[src/rtl/sample_gate_pkg.sv]
// Shared types and constants for the sample gate filter.
// Gate FSM encoding, clog2 helper and decision latency.
package sample_gate_pkg;

  typedef enum logic [1:0] {
    ST_IDLE   = 2'd0,
    ST_ACTIVE = 2'd1,
    ST_HOLD   = 2'd2
  } gate_st_e;

  // Sample-to-decision latency in clocks.
  localparam int DECISION_LAT = 3;

  function automatic int clog2(input int v);
    int r;
    r = 0;
    for (int i = 0; i < 31; i++) begin
      if ((1 << i) < v) r = i + 1;
    end
    return r;
  endfunction

endpackage

[src/rtl/sample_gate_chan.sv]
// One channel: L1 magnitude, boxcar average
// and hysteresis/hold gate FSM.
module sample_gate_chan
  import sample_gate_pkg::*;
#(
  parameter int DIN_WIDTH  = 12,
  parameter int AVG_LOG2   = 2,
  parameter int HOLD_WIDTH = 8
) (
  input  logic                  clk_i,
  input  logic                  rst_ni,
  input  logic                  enable_i,
  input  logic [DIN_WIDTH:0]    thr_on_i,
  input  logic [DIN_WIDTH:0]    thr_off_i,
  input  logic [HOLD_WIDTH-1:0] hold_i,
  input  logic                  valid_i,
  input  logic [DIN_WIDTH-1:0]  i_i,
  input  logic [DIN_WIDTH-1:0]  q_i,
  output logic                  open_d_o,
  output logic                  open_o
);

  localparam int MW    = DIN_WIDTH + 1;
  localparam int SW    = MW + AVG_LOG2;
  localparam int DEPTH = 1 << AVG_LOG2;

  // One extra bit keeps |-2^(W-1)| exact.
  function automatic logic [MW-1:0] absx(
    input logic [DIN_WIDTH-1:0] x
  );
    logic [MW-1:0] s;
    s = {x[DIN_WIDTH-1], x};
    return x[DIN_WIDTH-1] ? (~s + MW'(1)) : s;
  endfunction

  logic [MW-1:0]         mag_d;
  logic [MW-1:0]         mag_q;
  logic                  mag_v_q;
  logic [MW-1:0]         hist_q [DEPTH];
  logic [SW-1:0]         sum_q;
  logic                  avg_v_q;
  logic [SW-1:0]         avg;
  logic                  above;
  logic                  below;
  gate_st_e              st_q;
  gate_st_e              st_d;
  logic [HOLD_WIDTH-1:0] cnt_q;
  logic [HOLD_WIDTH-1:0] cnt_d;
  logic                  open_q;

  assign mag_d = absx(i_i) + absx(q_i);
  assign avg   = sum_q >> AVG_LOG2;
  assign above = avg_v_q && (avg > SW'(thr_on_i));
  assign below = avg_v_q && (avg < SW'(thr_off_i));

  always_ff @(posedge clk_i) begin
    if (!rst_ni) begin
      mag_q   <= '0;
      mag_v_q <= 1'b0;
      avg_v_q <= 1'b0;
      sum_q   <= '0;
      for (int k = 0; k < DEPTH; k++) hist_q[k] <= '0;
    end else begin
      mag_q   <= mag_d;
      mag_v_q <= valid_i;
      avg_v_q <= mag_v_q;
      if (mag_v_q) begin
        hist_q[0] <= mag_q;
        for (int k = 1; k < DEPTH; k++) hist_q[k] <= hist_q[k-1];
        sum_q <= sum_q + SW'(mag_q) - SW'(hist_q[DEPTH-1]);
      end
    end
  end

  // ACTIVE exit is tested before any re-entry.
  always_comb begin
    st_d  = st_q;
    cnt_d = cnt_q;
    if (!enable_i) begin
      st_d = ST_IDLE;
    end else begin
      unique case (st_q)
        ST_IDLE: begin
          if (above) st_d = ST_ACTIVE;
        end
        ST_ACTIVE: begin
          if (below) begin
            if (hold_i == '0) begin
              st_d = ST_IDLE;
            end else begin
              st_d  = ST_HOLD;
              cnt_d = hold_i - HOLD_WIDTH'(1);
            end
          end
        end
        ST_HOLD: begin
          if (above) st_d = ST_ACTIVE;
          else if (cnt_q == '0) st_d = ST_IDLE;
          else cnt_d = cnt_q - HOLD_WIDTH'(1);
        end
        default: st_d = ST_IDLE;
      endcase
    end
  end

  always_ff @(posedge clk_i) begin
    if (!rst_ni) begin
      st_q   <= ST_IDLE;
      cnt_q  <= '0;
      open_q <= 1'b0;
    end else begin
      st_q   <= st_d;
      cnt_q  <= cnt_d;
      open_q <= (st_d != ST_IDLE);
    end
  end

  assign open_d_o = (st_d != ST_IDLE);
  assign open_o   = open_q;

endmodule

[src/rtl/sample_gate_filter.sv]
// N-channel I/Q sample gate: per-channel decision
// plus a shared delay pipe released while open.
module sample_gate_filter
  import sample_gate_pkg::*;
#(
  parameter int NUM_CH     = 4,
  parameter int DIN_WIDTH  = 12,
  parameter int AVG_LOG2   = 2,
  parameter int DELAY      = 16,
  parameter int HOLD_WIDTH = 8
) (
  input  logic                          data_clk,
  input  logic                          rst_n,
  input  logic                          enable,
  input  logic [DIN_WIDTH:0]            thr_on,
  input  logic [DIN_WIDTH:0]            thr_off,
  input  logic [HOLD_WIDTH-1:0]         hold_cycles,
  input  logic [NUM_CH-1:0]             din_valid,
  input  logic [NUM_CH*DIN_WIDTH-1:0]   din_i,
  input  logic [NUM_CH*DIN_WIDTH-1:0]   din_q,
  output logic [NUM_CH-1:0]             dout_valid,
  output logic [NUM_CH*DIN_WIDTH-1:0]   dout_i,
  output logic [NUM_CH*DIN_WIDTH-1:0]   dout_q,
  output logic [NUM_CH-1:0]             gate_open
);

  localparam int CW = NUM_CH * DIN_WIDTH;
  localparam int NS = DELAY - 1;

  logic [NUM_CH-1:0] open_d;
  logic [NUM_CH-1:0] v_q [NS];
  logic [CW-1:0]     i_q [NS];
  logic [CW-1:0]     q_q [NS];
  logic [NUM_CH-1:0] dv_q;
  logic [CW-1:0]     di_q;
  logic [CW-1:0]     dq_q;

  for (genvar c = 0; c < NUM_CH; c++) begin : g_ch
    sample_gate_chan #(
      .DIN_WIDTH  (DIN_WIDTH),
      .AVG_LOG2   (AVG_LOG2),
      .HOLD_WIDTH (HOLD_WIDTH)
    ) u_chan (
      .clk_i     (data_clk),
      .rst_ni    (rst_n),
      .enable_i  (enable),
      .thr_on_i  (thr_on),
      .thr_off_i (thr_off),
      .hold_i    (hold_cycles),
      .valid_i   (din_valid[c]),
      .i_i       (din_i[c*DIN_WIDTH +: DIN_WIDTH]),
      .q_i       (din_q[c*DIN_WIDTH +: DIN_WIDTH]),
      .open_d_o  (open_d[c]),
      .open_o    (gate_open[c])
    );
  end

  // Final stage pairs the delayed strobe with the gate
  // value that becomes visible in the same cycle.
  always_ff @(posedge data_clk) begin
    if (!rst_n) begin
      for (int k = 0; k < NS; k++) begin
        v_q[k] <= '0;
        i_q[k] <= '0;
        q_q[k] <= '0;
      end
      dv_q <= '0;
      di_q <= '0;
      dq_q <= '0;
    end else begin
      v_q[0] <= din_valid;
      i_q[0] <= din_i;
      q_q[0] <= din_q;
      for (int k = 1; k < NS; k++) begin
        v_q[k] <= v_q[k-1];
        i_q[k] <= i_q[k-1];
        q_q[k] <= q_q[k-1];
      end
      dv_q <= v_q[NS-1] & open_d;
      di_q <= i_q[NS-1];
      dq_q <= q_q[NS-1];
    end
  end

  assign dout_valid = dv_q;
  assign dout_i     = di_q;
  assign dout_q     = dq_q;

endmodule
[config.mk]
export PLATFORM = asap7
export DESIGN_NAME = sample_gate_filter
export DESIGN_NICKNAME = d
export VERILOG_FILES = /design/src/rtl/sample_gate_pkg.sv /design/src/rtl/sample_gate_chan.sv /design/src/rtl/sample_gate_filter.sv
export SDC_FILE = /design/constraint.sdc
export NUM_CORES = 2
export LEC_CHECK = 0
export ABC_AREA = 1
export BUFFER_PORTS_ARGS = -buffer_cell BUFx2_ASAP7_75t_R
export CAP_MARGIN = 10
export CORE_MARGIN = 0.75
export CORE_UTILIZATION = 55
export CORNER = TC
export DETAILED_ROUTE_END_ITERATION = 8
export PLACE_DENSITY = 0.74
export SLEW_MARGIN = 15
export SYNTH_ARGS = -nofsm -noshare
export SYNTH_HDL_FRONTEND = slang
export SYNTH_SLANG_ARGS = --single-unit
[constraint.sdc]
# times in ps, capacitances in fF
create_clock -name data_clk -period 746 [get_ports data_clk]
set_input_delay 37.3 -clock data_clk [delete_from_list [all_inputs] [get_ports data_clk]]
set_output_delay 37.3 -clock data_clk [all_outputs]
set_load 0.5 [all_outputs]
==> report_table.html <==
<table>
<tr><th>Metric</th><th>Value</th></tr>
<tr><th colspan="2">Floorplan</th></tr>
<tr><td>Io pins</td><td>241</td></tr>
<tr><td>Die Area</td><td>0.00195 mm2</td></tr>
<tr><td>Core ar.</td><td>0.00181 mm2</td></tr>
<tr><td>Row count</td><td>157</td></tr>
<tr><td>Chip Height</td><td>44.1 um</td></tr>
<tr><td>Die Span X</td><td>44.1 um</td></tr>
<tr><td>Effective utilization at floorplan</td><td>55.3%</td></tr>
<tr><th colspan="2">STA</th></tr>
<tr><td>Fin. max-slew vios</td><td>0</td></tr>
<tr><td>Shortest period the worst path allows</td><td>469 ps</td></tr>
<tr><td>Peak Freq</td><td>2130 MHz</td></tr>
<tr><td>RSZ-0062 raised after global routing</td><td>no</td></tr>
<tr><td>Post-route clock period utilization</td><td>62.9%</td></tr>
<tr><td>Fin Clk Skew</td><td>14.2 ps</td></tr>
<tr><td>Worst Max-Slew Pin Slew</td><td>296 ps</td></tr>
<tr><td>Worst slew margin relative to its limit</td><td>7.37%</td></tr>
<tr><td>Final TNS setup</td><td>0 ps</td></tr>
<tr><td>Final hold violation count</td><td>0</td></tr>
<tr><td>Setup-failing EPs final</td><td>0</td></tr>
<tr><th colspan="2">Outcome</th></tr>
<tr><td>Run status</td><td>finished clean</td></tr>
<tr><th colspan="2">Clock tree</th></tr>
<tr><td>Buffers from clock root to sink, at most</td><td>3</td></tr>
<tr><td>Number of clock buffers inserted by TritonCTS</td><td>95</td></tr>
<tr><td>Clock transition at the register clock pins on the worst setup and hold paths after CTS</td><td>19 ps</td></tr>
<tr><td>Post-CTS Hold Fix Bufs</td><td>359</td></tr>
<tr><td>TritonCTS Sinks</td><td>1964</td></tr>
<tr><td>Post-CTS sizing</td><td>0</td></tr>
<tr><td>CTS tree</td><td>done</td></tr>
<tr><td>Post-CTS Setup Inserts</td><td>0</td></tr>
<tr><td>Number of H-tree levels</td><td>3</td></tr>
<tr><td>Buffer type at the clock tree root</td><td>BUFx16f_ASAP7_75t_R</td></tr>
<tr><td>Clock latency of the later-clocked register in the worst-skew pair</td><td>106 ps</td></tr>
<tr><th colspan="2">Synth</th></tr>
<tr><td>Mapped Area</td><td>999 um2</td></tr>
<tr><td>Flop and latch count out of synthesis</td><td>1964</td></tr>
<tr><td>Count of mapped cells out of synthesis</td><td>6435</td></tr>
<tr><td>Synth top area cells</td><td>DFFHQNx1_ASAP7_75t_R 57%, NOR2x1_ASAP7_75t_R 15%, XOR2x2_ASAP7_75t_R 3.1%, OAI22x1_ASAP7_75t_R 2.9%, NAND2x1_ASAP7_75t_R 2.6%</td></tr>
<tr><td>Share of synthesized flip-flops with an asynchronous set or reset</td><td>0%</td></tr>
<tr><td>Fraction of the yosys area taken by sequential cells</td><td>57.3%</td></tr>
<tr><td>Synth top area share</td><td>57.3%</td></tr>
<tr><td>Post-synthesis net count</td><td>6633</td></tr>
<tr><td>Avg Cell Area, Syn</td><td>0.155 um2</td></tr>
<tr><td>Distinct cell type count of the synthesized netlist</td><td>43</td></tr>
<tr><td>Cell accounting for the most synthesized area</td><td>DFFHQNx1_ASAP7_75t_R</td></tr>
<tr><td>Warnings from Yosys</td><td>2</td></tr>
<tr><td>Post-synth top flop</td><td>DFFHQNx1_ASAP7_75t_R</td></tr>
<tr><th colspan="2">Critical path</th></tr>
<tr><td>Most prevalent standard cell on the critical path</td><td>INVx1_ASAP7_75t_R</td></tr>
<tr><td>Category of the critical setup timing path</td><td>reg2reg</td></tr>
<tr><td>Worst path max stage delay</td><td>81 ps</td></tr>
<tr><td>Reg2Reg Depth</td><td>14</td></tr>
<tr><td>Critical path data required time</td><td>837 ps</td></tr>
<tr><td>Worst Path Buf+Inv</td><td>4</td></tr>
<tr><td>Cells traversed along the worst timing path</td><td>INVx1 -&gt; FAx1 -&gt; FAx1 -&gt; INVx1 -&gt; FAx1 -&gt; INVx1 -&gt; NAND2x1 -&gt; NAND2x1 -&gt; NAND2x1 -&gt; INVx1 -&gt; AO21x1 -&gt; AOI21x1 -&gt; XNOR2x2 -&gt; AO22x1</td></tr>
<tr><td>Data arrival time of the critical path</td><td>560 ps</td></tr>
<tr><td>Cell family with most CP delay</td><td>adder cells</td></tr>
<tr><td>Startpoint types</td><td>register</td></tr>
<tr><td>Slowest stage cell, crit path</td><td>FAx1_ASAP7_75t_R</td></tr>
<tr><td>Path length in cells of the critical path</td><td>14</td></tr>
<tr><td>Worst-path maximum fanout</td><td>3</td></tr>
<tr><td>Crit path capture type</td><td>register</td></tr>
<tr><th colspan="2">Routing</th></tr>
<tr><td>Detail Route Antenna Nets</td><td>0</td></tr>
<tr><td>Final Routed Wirelength</td><td>13.2 mm</td></tr>
<tr><td>Initial DRT Pass Iterations</td><td>4</td></tr>
<tr><td>DRC violation total after the first TritonRoute iteration</td><td>1267</td></tr>
<tr><td>Average wire length per cell after detail routing</td><td>1.81 um</td></tr>
<tr><td>Residual DRC count</td><td>0</td></tr>
<tr><td>Via density per instance</td><td>6.43</td></tr>
<tr><td>Vias</td><td>47129</td></tr>
<tr><th colspan="2">Global routing</th></tr>
<tr><td>Global Route Usage Sum</td><td>8.25%</td></tr>
<tr><td>Overflow left after global routing</td><td>0</td></tr>
<tr><td>First-pass GRT wire length</td><td>21.7 mm</td></tr>
<tr><td>Number of global-route vias before repair</td><td>45523</td></tr>
<tr><td>Pin count of the biggest net entering global routing</td><td>147</td></tr>
<tr><th colspan="2">Pwr</th></tr>
<tr><td>Combinational share of power</td><td>21.0%</td></tr>
<tr><td>Switch Pwr</td><td>2.00 mW</td></tr>
<tr><td>PD cells</td><td>6880 mW/mm2</td></tr>
<tr><td>Static leakage</td><td>878 nW</td></tr>
<tr><td>Sequential cell fraction of total power</td><td>44.6%</td></tr>
<tr><td>Switching fraction of total power</td><td>26.6%</td></tr>
<tr><td>VDD IR-drop max</td><td>3850 uV</td></tr>
<tr><td>Power share of the clock group</td><td>34.4%</td></tr>
<tr><td>Cell internal pwr</td><td>5.52 mW</td></tr>
<tr><th colspan="2">Placement</th></tr>
<tr><td>Final HPWL DP</td><td>9.44 mm</td></tr>
<tr><td>Number of buffers added on ports</td><td>240</td></tr>
<tr><td>Final weighted congestion of routability-driven global placement</td><td>0.562</td></tr>
<tr><th colspan="2">Min path</th></tr>
<tr><td>Worst min path class</td><td>in2reg</td></tr>
<tr><td>Hold Path Depth</td><td>5</td></tr>
<tr><th colspan="2">Final layout</th></tr>
<tr><td>Layout area overhead</td><td>9.39%</td></tr>
<tr><td>Count of nets after finishing</td><td>7059</td></tr>
<tr><td>Post-route core utilization</td><td>60.5%</td></tr>
<tr><td>Share of cells above drive strength 1</td><td>21.2%</td></tr>
<tr><td>Diode insertion count for antenna repair</td><td>0</td></tr>
<tr><th colspan="2">Run</th></tr>
<tr><td>Max_cap viols</td><td>0</td></tr>
</table>
[registers in the layout, indices dropped and copies added (netlist names), 48 cells and up]
name / flops
g_ch.u_chan.mag_q: 52
q_q: 720
dout_q: 48
g_ch.u_chan.sum_q: 60
i_q: 720
v_q: 60
dout_i: 48
g_ch.u_chan.hist_q: 208
[layout make-up]
class	count	area, um2
fill	8020	713
sequential	1964	573
multi-input combinational	3615	379
clock buffer	143	50.0
timing repair buffer	630	48.9
inverter	555	24.7
tap	393	11.5
clock inverter	31	6.47
[path summary, 6_finish.rpt]
check	end	from	slack, ps
hold reg to reg	i_q[5][17]	i_q[4][17]	35
setup reg to reg	g_ch[1].u_chan.sum_q[11]	g_ch[1].u_chan.hist_q[3][1]	277
setup / recovery	g_ch[1].u_chan.sum_q[11]	g_ch[1].u_chan.hist_q[3][1]	277
hold / removal	i_q[0][46]	din_i[46]	13
[worst reg2reg max path: stages (launching register included)]
cell,delay [ps]
DFFHQNx1_ASAP7_75t_R,58
INVx1_ASAP7_75t_R,17
FAx1_ASAP7_75t_R,82
FAx1_ASAP7_75t_R,39
INVx1_ASAP7_75t_R,34
FAx1_ASAP7_75t_R,39
INVx1_ASAP7_75t_R,19
NAND2x1_ASAP7_75t_R,20
NAND2x1_ASAP7_75t_R,15
NAND2x1_ASAP7_75t_R,13
INVx1_ASAP7_75t_R,15
AO21x1_ASAP7_75t_R,30
AOI21x1_ASAP7_75t_R,16
XNOR2x2_ASAP7_75t_R,36
AO22x1_ASAP7_75t_R,27
[power groups by stage]
stage / Sequential, mW / Clock, mW / Combinational (mW)
2_1_floorplan: 3.43 / 0 / 1.44
3_3_place_gp: 3.47 / 0 / 1.53
3_5_place_dp: 3.47 / 0 / 1.54
4_1_cts: 3.37 / 2.62 / 1.58
5_1_grt: 3.36 / 2.70 / 1.65
6_report: 3.36 / 2.59 / 1.58
[synthesized netlist by cell type, types with 2 or more instances]
master                count
OR4x1_ASAP7_75t_R         4
XNOR2x2_ASAP7_75t_R      68
AO221x1_ASAP7_75t_R       2
AO31x2_ASAP7_75t_R        2
BUFx6f_ASAP7_75t_R        6
OR3x1_ASAP7_75t_R        21
DFFHQNx1_ASAP7_75t_R   1964
NOR2x1_ASAP7_75t_R     1722
NAND2x2_ASAP7_75t_R       4
FAx1_ASAP7_75t_R         61
INVx2_ASAP7_75t_R        12
OA21x2_ASAP7_75t_R       59
AOI211x1_ASAP7_75t_R      2
BUFx4_ASAP7_75t_R         2
NOR3x1_ASAP7_75t_R       18
OAI22x1_ASAP7_75t_R     199
INVx4_ASAP7_75t_R         2
AOI221x1_ASAP7_75t_R      5
AO32x1_ASAP7_75t_R        9
AND3x2_ASAP7_75t_R        3
NAND3x1_ASAP7_75t_R      64
BUFx3_ASAP7_75t_R        30
AND2x2_ASAP7_75t_R      237
NAND2x1_ASAP7_75t_R     294
BUFx2_ASAP7_75t_R       260
OR2x2_ASAP7_75t_R        22
AND2x4_ASAP7_75t_R        3
AO22x1_ASAP7_75t_R       46
AND4x1_ASAP7_75t_R       12
AND3x1_ASAP7_75t_R       41
INVx1_ASAP7_75t_R       541
OAI21x1_ASAP7_75t_R     199
OA211x2_ASAP7_75t_R       3
NOR2x2_ASAP7_75t_R       17
AOI22x1_ASAP7_75t_R       7
AO21x1_ASAP7_75t_R       86
AOI21x1_ASAP7_75t_R     178
MAJx2_ASAP7_75t_R        35
XOR2x2_ASAP7_75t_R      191
[routing by layer]
metal | global-route usage, % | routed length, um | vias up
M2 | 18.9 | 5270 | 24968
M4 | 1.61 | 764 | 297
M7 | 0 | 0 | -
M3 | 17.5 | 6730 | 1302
M6 | 0 | 0 | 0
M5 | 2.22 | 478 | 4
M1 | - | - | 20558
[metrics by stage]
stage	power, mW	worst slack, ps	hold slack, ps	std cells	cell area, um2
after global routing	7.71	256	2.92	7331	1090
final	7.53	277	12.8	7331	1090
after floorplan	4.87	320	43.3	6435	999
after CTS	7.56	275	0.366	7328	1090
after detailed placement	5.01	287	46.1	6795	1010
after global placement	5.00	287	45.8	6795	1010
[logic make-up after synthesis]
logic type      count (synthesis)  synth area share (%)
fa+ha+maj                      96                  1.71
compound gates                798                  9.73
xor+xnor                      259                  4.16
flops                        1964                  57.3
simple gates                 2462                  22.3
buf+inv                       856                  4.77
[layout by cell type, fill, tap and decap left out, types with 98 or more instances in the layout]
master / count
OAI22x1_ASAP7_75t_R: 199
BUFx2_ASAP7_75t_R: 610
DFFHQNx1_ASAP7_75t_R: 1964
NOR2x1_ASAP7_75t_R: 1722
AOI21x1_ASAP7_75t_R: 178
OAI21x1_ASAP7_75t_R: 199
INVx1_ASAP7_75t_R: 532
XOR2x2_ASAP7_75t_R: 191
BUFx24_ASAP7_75t_R: 98
NAND2x1_ASAP7_75t_R: 294
AND2x2_ASAP7_75t_R: 237
Power figures use the tool's default switching activity.
